[config.mk]
export PLATFORM = asap7
export DESIGN_NAME = hazard_forward_unit
export DESIGN_NICKNAME = d
export VERILOG_FILES = /design/src/rtl/hazard_forward_unit.sv
export SDC_FILE = /design/constraint.sdc
export NUM_CORES = 1
export LEC_CHECK = 0
export ABC_AREA = 1
export BUFFER_PORTS_ARGS = -buffer_cell BUFx2_ASAP7_75t_R
export CORE_MARGIN = 1.5
export CORE_UTILIZATION = 53
export CORNER = TC
export DETAILED_ROUTE_END_ITERATION = 12
export HOLD_SLACK_MARGIN = 12.0
export PLACE_DENSITY = 0.93
export SYNTH_ARGS = -nofsm -noshare
export SYNTH_HDL_FRONTEND = slang
export SYNTH_SLANG_ARGS = --single-unit
[constraint.sdc]
# times in ps, capacitances in fF
create_clock -name clk -period 540 [get_ports clk]
set_clock_uncertainty 15 [all_clocks]
set_input_delay 54 -clock clk [delete_from_list [all_inputs] [get_ports clk]]
set_output_delay 54 -clock clk [all_outputs]
set_load 0.5 [all_outputs]
[src/rtl/hazard_forward_unit.sv]
// Hazard/forwarding controller: shadow pipeline of post-EX destinations, ALU operand
// forwarding selects, load-use stall and taken-branch flush. Optional HAZ_PERF_CNT_EN adds counters.
module hazard_forward_unit #(
    parameter int REG_ADDR_W = 5,
    parameter int ZERO_REG   = 31,
    parameter int FWD_STAGES = 2,
    parameter int LOAD_LAT   = 1,
    parameter int SEL_W      = $clog2(FWD_STAGES + 1)
) (
    input  logic                  clk,
    input  logic                  rst,
    input  logic                  id_valid,
    input  logic [REG_ADDR_W-1:0] id_rn,
    input  logic [REG_ADDR_W-1:0] id_rm,
    input  logic                  id_uses_rn,
    input  logic                  id_uses_rm,
    input  logic [REG_ADDR_W-1:0] ex_rn,
    input  logic [REG_ADDR_W-1:0] ex_rm,
    input  logic                  ex_wr_en,
    input  logic [REG_ADDR_W-1:0] ex_rd,
    input  logic                  ex_is_load,
    input  logic                  br_taken,
    output logic [SEL_W-1:0]      fwd_a,
    output logic [SEL_W-1:0]      fwd_b,
    output logic                  stall_if,
    output logic                  bubble_ex,
    output logic                  flush_if_id
`ifdef HAZ_PERF_CNT_EN
    ,
    output logic [31:0]           stall_cycles,
    output logic [31:0]           flush_cycles
`endif
);

    localparam int CNT_W = $clog2(LOAD_LAT + 1);
    localparam logic [REG_ADDR_W-1:0] ZERO = REG_ADDR_W'(ZERO_REG);

    logic                  sh_wr [FWD_STAGES];
    logic [REG_ADDR_W-1:0] sh_rd [FWD_STAGES];
    logic                  sh_ld [FWD_STAGES];
    logic [CNT_W-1:0]      stall_cnt;

    logic             hit;
    logic             busy;
    logic [SEL_W-1:0] sel_a;
    logic [SEL_W-1:0] sel_b;

    assign busy = (stall_cnt != '0);
    assign hit  = ex_is_load & ex_wr_en & (ex_rd != ZERO) & id_valid &
                  ((id_uses_rn & (id_rn == ex_rd)) | (id_uses_rm & (id_rm == ex_rd)));

    // Scan oldest to youngest so the youngest eligible stage overwrites the select.
    // A load only becomes forwardable once its data has left memory.
    always_comb begin
        sel_a = '0;
        sel_b = '0;
        for (int k = FWD_STAGES; k >= 1; k--) begin
            if (sh_wr[k-1] && (sh_rd[k-1] != ZERO) && (!sh_ld[k-1] || (k >= LOAD_LAT + 1))) begin
                if (sh_rd[k-1] == ex_rn) sel_a = SEL_W'(k);
                if (sh_rd[k-1] == ex_rm) sel_b = SEL_W'(k);
            end
        end
    end

    assign fwd_a       = rst ? '0 : sel_a;
    assign fwd_b       = rst ? '0 : sel_b;
    assign stall_if    = ~rst & ~br_taken & (hit | busy);
    assign bubble_ex   = ~rst & (br_taken | hit | busy);
    assign flush_if_id = ~rst & br_taken;

    // The shadow shifts even while stalling: the bubble enters EX, older work keeps moving.
    always_ff @(posedge clk) begin
        if (rst) begin
            for (int k = 0; k < FWD_STAGES; k++) begin
                sh_wr[k] <= 1'b0;
                sh_rd[k] <= '0;
                sh_ld[k] <= 1'b0;
            end
            stall_cnt <= '0;
        end else begin
            sh_wr[0] <= ex_wr_en;
            sh_rd[0] <= ex_rd;
            sh_ld[0] <= ex_is_load;
            for (int k = 1; k < FWD_STAGES; k++) begin
                sh_wr[k] <= sh_wr[k-1];
                sh_rd[k] <= sh_rd[k-1];
                sh_ld[k] <= sh_ld[k-1];
            end
            if (br_taken) begin
                stall_cnt <= '0;
            end else if (hit && !busy) begin
                stall_cnt <= CNT_W'(LOAD_LAT - 1);
            end else if (busy) begin
                stall_cnt <= stall_cnt - 1'b1;
            end
        end
    end

`ifdef HAZ_PERF_CNT_EN
    always_ff @(posedge clk) begin
        if (rst) begin
            stall_cycles <= '0;
            flush_cycles <= '0;
        end else begin
            if (stall_if && (stall_cycles != 32'hFFFF_FFFF)) stall_cycles <= stall_cycles + 32'd1;
            if (flush_if_id && (flush_cycles != 32'hFFFF_FFFF)) flush_cycles <= flush_cycles + 32'd1;
        end
    end
`endif

endmodule

==> metrics.csv, run 1 <==
metric;value;unit
status;complete, no violations;
cts_setup_buffers;0;
hold_slack;20.5;ps
worstMarginPinSlew;64.8;ps
drive_gt1_share;53.3;%
clkLatencyLatePin;42;ps
grt_pass1_vias;1007;
area_growth;29.7;%
ios;40;
fin_nets;186;
yosysSeqAreaShare;27.8;%
hold_path_depth;2;
final.setup.tns;0;ps
maxCapViolCount;0;
hold_path.class;in2reg;
worst-path-stages;6;
crit_buf_inv;1;
endpoint_kind;primary output;
cts_root_buffer;BUFx2;
place_hpwl;251;um
max_stage_delay;69;ps
start_kind;register;
cp.arrival;252;ps
firstDrtPassIters;2;
gp_congestion;0.519;
max_freq;3110;MHz
path_class;reg2out;
drtIter0Drc;7;
gr-total-overflow;0;
p_per_area;3930;nW/um^2
via_count;962;
fp-row-count;19;
synth.avg_cell_area;0.136;um^2
numCtsBuffers;3;
portBuffers;39;
grtUsageTotal;5.19;%
antenna_left;0;
htreeDepth;1;
netlist_area;14.7;um^2
max-slew-margin-rel;79.8;%
r2r_cells;1;
synth_cell_types;21;
whs_endpoint;sh_rd[0][3];
via_per_inst;5.06;
synth_cells;108;
min-delay-start;ex_rd[3];
ir_drop;1.93;mV
grt_max_degree;12;
die_x;8.27;um
async_flop_share;0;%
dieHeight;8.27;um
fillers;138;
yosys_warnings;1;
postRouteWirelength;273;um
layout_min_cycle_time;321;ps
synth-seq-cells;14;
r2r_start;sh_rd[0][2];
setup_viol;0;
r2r_slack;424;ps
die_area;68.3;um^2
path_cells;XOR2x2, NAND2x1, OR4x1, NOR2x1, AND2x4, BUFx2;
p_total;74.8;uW
final_max_slew_viol_count;0;
cpLargestDelayFamily;simple AND/OR/NAND/NOR gates;
cts.sinks;14;
p_leak;0.0143;uW
critical_path_required;471;ps
path_max_fanout;4;
drcViolationCount;0;
startpoint;sh_rd[0][0];
cts_tree;done;
syn_nets;141;
diodes;0;
clkTransAtPathRegs;26;ps
core-area;26.9;um^2
ff_latch_area;4.08;um^2
wl_per_cell;1.44;um
cp_slowest_cell;DFFHQNx1;
multi_input_area;10.1;um^2
initial_core_util;54.7;%
grt_pass1_wl;446;um
fin_crit_sh;59.5;%
r2r_end;sh_rd[0][7];
synthFlopType;DFFHQNx1;
grt_setup_unrepaired;no;
cts_max_path_buffers;2;
final-hold-violation-count;0;
## cell usage in the layout (no fill, tap or decap), drive strengths merged
| cell type | n |
|---|---|
| NAND3 | 4 |
| OR4 | 3 |
| NOR3 | 2 |
| TIELO | 1 |
| XNOR2 | 8 |
| AOI21 | 3 |
| NAND2 | 4 |
| INV | 9 |
| AO21 | 3 |
| DFFHQN | 14 |
| OR2 | 1 |
| BUF | 45 |
| NOR2 | 21 |
| AND4 | 1 |
| OR3 | 3 |
| XOR2 | 20 |
| AND2 | 7 |
| OAI21 | 3 |
## registers in the layout (all words and copies together), names as in the netlist
signal	flops
sh_rd	10
busy	1
sh_wr	2
sh_ld	1
## cell usage after synthesis, types with 2 or more instances
master / n / area (um^2)
AND2x2: 6 / 0.525
AO21x1: 3 / 0.262
AOI21x1: 3 / 0.350
DFFHQNx1: 14 / 4.08
INVx1: 8 / 0.350
NAND2x1: 4 / 0.350
NAND3x1: 4 / 0.642
NOR2x1: 21 / 1.84
NOR3x1: 2 / 0.321
OAI21x1: 3 / 0.350
OR3x1: 3 / 0.262
OR4x1: 3 / 0.306
XNOR2x2: 7 / 1.12
XOR2x2: 20 / 3.21
## timing repair
action,in CTS,in global routing
gates resized for setup,0,0
hold endpoints to repair,0,2
hold buffers,0,2
## final cells by class
cell class / instances / area share [%]
multi-input combinational: 83 / 52.9
timing repair buffer: 41 / 15.7
tie: 1 / 0.230
tap: 38 / 5.81
sequential: 14 / 21.4
clock buffer: 4 / 1.76
inverter: 9 / 2.22
## per-layer routing
layer	GRT usage, %	vias to the layer above	wire, um
M7	0	-	0
M6	0	0	0
M5	2.22	0	11
M4	4.00	11	41
M3	10.3	54	126
M2	8.97	473	93
M1	-	424	-
## cells by family (layout without fill, tap and decap cells)
logic type             after synthesis  after routing  synth area share (%)
flip-flops                          14             14                  27.8
buffers and inverters               10             54                  3.37
XOR/XNOR                            28             28                  30.7
AND/OR/NAND/NOR                     46             46                  31.3
AO/OA/AOI/OAI                        9              9                  6.55
other                                1              1                 0.298
## per-stage QoR
stage                     utilization, %  cells  area [um^2]  worst slack [ps]
after floorplan                        -    108         14.7               291
after global placement              69.1    184         18.6               244
after detailed placement            69.1    184         18.6               238
after CTS                           70.4    188         18.9               216
after global routing                70.9    190         19.1               207
final                               70.9    190         19.1               219
## worst max path at each step
stage / endpoint / slack [ps]
global route: fwd_a[0] / 207
detailed placement: fwd_b[1] / 238
finish: fwd_a[0] / 219
floorplan: fwd_a[0] / 291
CTS: fwd_a[0] / 216
global placement: fwd_b[1] / 244
## report_power, final
group	leakage [uW]	internal, uW	switching (uW)	total, uW
clock	0.000341	9.07	9.66	18.7
sequential	0.00317	31.5	1.73	33.2
combinational	0.0108	13.6	9.29	22.9
Note: power is estimated with default switching activity, not from simulation.
==> run 2: changes to the inputs <==
--- a/config.mk
+++ b/config.mk
@@ -8,11 +8,11 @@
 export ABC_AREA = 1
 export BUFFER_PORTS_ARGS = -buffer_cell BUFx2_ASAP7_75t_R
 export CORE_MARGIN = 1.5
-export CORE_UTILIZATION = 53
+export CORE_UTILIZATION = 46
 export CORNER = TC
 export DETAILED_ROUTE_END_ITERATION = 12
 export HOLD_SLACK_MARGIN = 12.0
-export PLACE_DENSITY = 0.93
+export PLACE_DENSITY = 0.86
 export SYNTH_ARGS = -nofsm -noshare
 export SYNTH_HDL_FRONTEND = slang
 export SYNTH_SLANG_ARGS = --single-unit
==> constraint.sdc (replaced) <==
# times in ps, capacitances in fF
create_clock -name clk -period 260 [get_ports clk]
set_clock_uncertainty 15 [all_clocks]
set_input_delay 26 -clock clk [delete_from_list [all_inputs] [get_ports clk]]
set_output_delay 26 -clock clk [all_outputs]
set_load 0.5 [all_outputs]
==> run 2 against run 1 <==
  * The flow now finishes with violations (negative setup slack)
  * Sequential share of layout area down 2.1 points
  * Final cell count up 14%
  * Design area is 11% higher
  * Total power up 120%
  * First-iteration DRC count is the same
  * Sequential power grew 110%
  * Die area grew 9.6%
  * Via count is 12% higher
  * Utilization fell by 1.2 points
  * Largest power group unchanged
==> metrics.csv, run 2 (synthesis results as in run 1) <==
metric;value;unit;change
status;finished with violations;;
maxCapViolCount;0;;unchanged
clkTransAtPathRegs;26;ps;about the same
critical_path_required;219;ps;-252 ps
hold_path.class;in2reg;;
largest_register_ffs;10;;unchanged
firstDrtPassIters;2;;unchanged
fin_nets;210;;+13%
reg_top3;sh_rd: 10 flops, sh_wr: 2 flops;;
die_area;74.9;um^2;+9.6%
final_max_slew_viol_count;0;;unchanged
wl_m2;111;um;+19%
p_clk_share;24.0;%;-1.0 points
ios;40;;unchanged
start_kind;register;;
grt_pass1_wl;505;um;+13%
r2r_cells;3;;+2
wl_m3;146;um;+16%
seq_power_share;42.1;%;-2.3 points
diodes;0;;unchanged
largest-register;sh_rd;;
place_hpwl;252;um;+0.60%
via_per_inst;4.97;;-1.9%
initial_core_util;48.5;%;-6.2 points
p_leak;0.0170;uW;+19%
m4_length;35;um;-15%
core-area;30.3;um^2;+13%
setup_viol;4;;+4
clkLatencyLatePin;42;ps;about the same
p_sw;44.9;uW;+120%
drive_gt1_share;59.7;%;+6.4 points
postRouteWirelength;298;um;+9.2%
p_per_area;7690;nW/um^2;+96%
final_common_cell;BUFx2;;
htreeDepth;1;;unchanged
finalWorstSetupSlack;-26.6;ps;-245 ps
swShare;27.6;%;-0.042 points
layout_common_cells;57 x BUFx2, 21 x NOR2x1, 20 x XOR2x2;;
gp_congestion;0.510;;-1.8%
drcViolationCount;0;;unchanged
grt_pass1_vias;1150;;+14%
grtUsageTotal;5.04;%;-0.15 points
numCtsBuffers;3;;unchanged
wl_per_cell;1.38;um;-4.0%
final-hold-violation-count;0;;unchanged
top_layer;M5;;
p_int;118;uW;+120%
dp_cells;187;;+1.6%
p_total;163;uW;+120%
grt_setup_unrepaired;yes;;
gr-total-overflow;0;;unchanged
cp.arrival;246;ps;-7 ps
cts.sinks;14;;unchanged
path_max_fanout;3;;-1
comb_power_share;33.9;%;+3.3 points
hold_path_depth;5;;+3
fin_cells;216;;+14%
path_class;reg2out;;
max_freq;3490;MHz;
cts_root_buffer;BUFx2;;
drtIter0Drc;7;;unchanged
fp-row-count;20;;+1
cts_max_path_buffers;2;;unchanged
portBuffers;39;;unchanged
die_x;8.65;um;+4.7%
antenna_left;0;;unchanged
layout_min_cycle_time;287;ps;
fin_crit_sh;110;%;
ir_drop;4.94;mV;+160%
area_growth;43.8;%;
cts_tree;done;;
dieHeight;8.65;um;+4.7%
via_count;1073;;+12%
endpoint_kind;primary output;;
worstMarginPinSlew;54.1;ps;-10.7 ps
violations;negative setup slack;;
max-slew-margin-rel;83.1;%;+3.4 points
grt_max_degree;11;;-1
## run 2: cell types whose count changed in the layout (fill, tap and decap cells not counted)
cell | previous run | this run
BUFx2 | 44 | 57
BUFx3 | 0 | 10
OR2x6 | 0 | 1
BUFx6f | 0 | 1
OR2x4 | 1 | 0
## run 2: final timing paths
kind | start | to | slack, ps
worst max-delay path | sh_rd[0][1] | fwd_a[0] | -27
worst min-delay path | ex_wr_en | sh_wr[0][0] | 20
worst max register to register | sh_rd[0][4] | sh_rd[0][9] | 116
worst min register to register | sh_wr[0][0] | sh_wr[0][1] | 41
## run 2: layout make-up
class                   count  area (um^2)
well taps                  40         1.17
flip-flops and latches     14         4.08
repair buffers             65         4.96
clock buffers               4        0.335
inverters                   9        0.423
multi-input cells          83         10.1
fillers                   163         9.19
tie cells                   1       0.0437
## run 2: per-layer routing
metal | GRT usage [%] | up-vias
M7 | 0 | -
M6 | 0 | 0
M5 | 0.709 | 0
M4 | 3.22 | 6
M3 | 10.9 | 56
M2 | 9.52 | 540
M1 | - | 471
## run 2: stage by stage
stage,hold WS (ps),cell area (um^2),worst slack (ps),TNS [ps],utilization [%]
2_1_floorplan,15.8,14.7,38.5,0,-
3_3_place_gp,33.8,18.7,18.7,0,61.7
3_5_place_dp,34.5,18.7,14.5,0,61.7
4_1_cts,19.2,21.1,-27.1,-91.5,69.7
5_1_grt,20.3,21.1,-36.5,-125,69.7
6_report,20.0,21.1,-26.6,-87.2,69.7
## run 2: what timing repair did
action / CTS / global route
setup buffers: 6 / 0
hold endpoints to repair: 13 / 0
hold buffers: 19 / 0
pin swaps: 2 / 0
gates resized for setup: 6 / 0
setup endpoints to repair: 4 / 4
cloned: 0 / 0
## run 2: power groups by stage
| stage | Sequential [uW] | Combinational (uW) | Clock [uW] |
|---|---|---|---|
| 2_1_floorplan | 71.1 | 33.0 | 0 |
| 3_3_place_gp | 71.3 | 46.8 | 0 |
| 3_5_place_dp | 71.5 | 47.6 | 0 |
| 4_1_cts | 68.5 | 55.1 | 39.1 |
| 5_1_grt | 68.7 | 57.4 | 41.0 |
| 6_report | 68.5 | 55.1 | 39.1 |
## run 2: worst max-delay path, cell delays in order (launching register included)
cell	delay, ps
DFFHQNx1	65
XOR2x2	40
NAND2x1	9
OR4x1	35
NOR2x1	18
AND2x4	23
BUFx6f	14
==> run 3: changes to the inputs <==
--- a/config.mk
+++ b/config.mk
@@ -7,6 +7,7 @@
 export LEC_CHECK = 0
 export ABC_AREA = 1
 export BUFFER_PORTS_ARGS = -buffer_cell BUFx2_ASAP7_75t_R
+export CORE_ASPECT_RATIO = 0.9
 export CORE_MARGIN = 1.5
 export CORE_UTILIZATION = 46
 export CORNER = TC
==> run 3 against run 2 <==
  * Clock power about the same
  * Total power decreased by 0.35%
  * The flow still finishes with violations (negative setup slack)
  * Clock-buffer cell count unchanged
  * Sequential power about the same
  * Setup slack got worse by 3.6 ps
  * Critical path type unchanged
  * Sequential share of layout area increased by 0.22 points
  * Global-route usage increased by 0.25 points
  * Via count increased by 1.4%
==> metrics.csv, run 3 (synthesis results as in run 1) <==
metric;value;unit;change
core-area;30.5;um^2;+0.48%
area_growth;42.3;%;
via_per_inst;5.11;;+2.8%
initial_core_util;48.2;%;-0.23 points
path_max_fanout;4;;+1
start_kind;register;;
layout_common_cells;59 x BUFx2, 21 x NOR2x1, 20 x XOR2x2;;
top_usage_layer;M3;;
ir_drop;2.32;mV;-53%
clkTransAtPathRegs;26;ps;about the same
fin_cells;213;;-1.4%
p_total;162;uW;-0.35%
p_int;117;uW;-0.47%
comb_power_share;33.4;%;-0.5 points
ios;40;;unchanged
cts_tree;done;;
maxCapViolCount;0;;unchanged
largest-register;sh_rd;;
antenna_left;0;;unchanged
layout_min_cycle_time;290;ps;+3.63 ps
fin_nets;209;;-0.48%
drcViolationCount;0;;unchanged
postRouteWirelength;304;um;+2.0%
gp_congestion;0.511;;+0.26%
firstDrtPassIters;2;;unchanged
worstMarginPinSlew;57.1;ps;+3.08 ps
fin_crit_sh;112;%;+1.4 points
grtUsageTotal;5.29;%;+0.25 points
die_area;74.9;um^2;about the same
fp-row-count;19;;-5.0%
grt_pass1_wl;503;um;-0.40%
setup_viol;4;;unchanged
grt_max_degree;11;;unchanged
grt_pass1_vias;1176;;+2.3%
endpoint_kind;primary output;;
violations;negative setup slack;;
place_hpwl;255;um;+1.2%
via_count;1088;;+1.4%
p_per_area;7750;nW/um^2;+0.76%
swShare;27.7;%;+0.091 points
final.setup.tns;-90.6;ps;-3.40 ps
portBuffers;39;;unchanged
htreeDepth;1;;unchanged
largest_register_ffs;10;;unchanged
gr-total-overflow;0;;unchanged
numCtsBuffers;3;;unchanged
wl_per_cell;1.43;um;+3.5%
final_common_cell;BUFx2;;
final-hold-violation-count;0;;unchanged
grt_util_m3;11.5;%;+0.62 points
diodes;0;;unchanged
finalWorstSetupSlack;-30.2;ps;-3.63 ps
seq_power_share;42.4;%;+0.3 points
p_sw;44.9;uW;about the same
critical_path_required;219;ps;about the same
path_class;reg2out;;
cts_root_buffer;BUFx2;;
cp.arrival;249;ps;+4 ps
use_m4;3.62;%;+0.40 points
hold_slack;21.9;ps;+1.94 ps
reg_top3;sh_rd: 10 flops, sh_wr: 2 flops;;
use_m2;9.50;%;-0.021 points
p_leak;0.0166;uW;-2.1%
hold_path.class;in2reg;;
dp_cells;185;;-1.1%
cts_max_path_buffers;2;;unchanged
drtIter0Drc;13;;+6
final_max_slew_viol_count;0;;unchanged
drive_gt1_share;59.4;%;-0.23 points
max_freq;3450;MHz;-1.2%
dieHeight;8.36;um;-3.4%
cts.sinks;14;;unchanged
die_x;8.96;um;+3.5%
p_clk_share;24.1;%;about the same
max-slew-margin-rel;82.1;%;-0.96 points
grt_setup_unrepaired;yes;;
status;finished with violations;;
clkLatencyLatePin;41;ps;about the same
==> run 3: worst max-delay path, stage by stage, from the launching register on <==
cell	delay, ps
DFFHQNx1	68
XOR2x2	41
NAND2x1	8
OR4x1	34
NOR2x1	18
AND2x4	23
BUFx6f	14
==> run 3: power groups by stage <==
stage          Combinational, uW  Sequential, uW  Clock, uW
6_report                    54.2            68.8       39.1
4_1_cts                     54.1            68.8       39.5
2_1_floorplan               33.0            71.1          0
5_1_grt                     56.3            69.0       41.4
3_3_place_gp                46.7            71.3          0
3_5_place_dp                47.6            71.5          0
==> run 3: metrics by stage <==
| stage | setup WS, ps | utilization [%] | area (um^2) |
|---|---|---|---|
| floorplan | 38.5 | - | 14.7 |
| global placement | 18.7 | 61.2 | 18.7 |
| detailed placement | 15.7 | 61.2 | 18.7 |
| CTS | -30.4 | 68.6 | 20.9 |
| global route | -39.1 | 68.6 | 20.9 |
| finish | -30.2 | 68.6 | 20.9 |
==> run 3: path summary, 6_finish.rpt <==
| kind | endpoint | cells past startpoint | slack [ps] | startpoint |
|---|---|---|---|---|
| setup / recovery | fwd_a[0] | 6 | -30 | sh_rd[0][0] |
| hold / removal | sh_wr[0][0] | 5 | 22 | ex_wr_en |
| setup reg to reg | sh_rd[0][5] | 2 | 130 | sh_rd[0][0] |
| hold reg to reg | sh_wr[0][1] | 1 | 42 | sh_wr[0][0] |
==> run 3: cell type report <==
class	count	area (um^2)
clock buffers	4	0.335
tie cells	1	0.0437
well taps	38	1.11
inverters	9	0.423
flip-flops and latches	14	4.08
repair buffers	64	4.84
fillers	149	9.56
multi-input cells	83	10.1
==> run 3: what timing repair did <==
action / 4_1_cts / 5_1_grt
setup buffers: 3 / 0
setup endpoints to repair: 4 / 4
pin swaps: 4 / 0
resized for setup: 5 / 0
hold endpoints to repair: 13 / 0
hold buffers: 21 / 0
==> run 3: routing by layer <==
metal | wire length, um | vias up
M7 | 0 | -
M6 | 0 | 0
M5 | 5 | 0
M4 | 48 | 6
M3 | 146 | 69
M2 | 104 | 544
M1 | - | 469
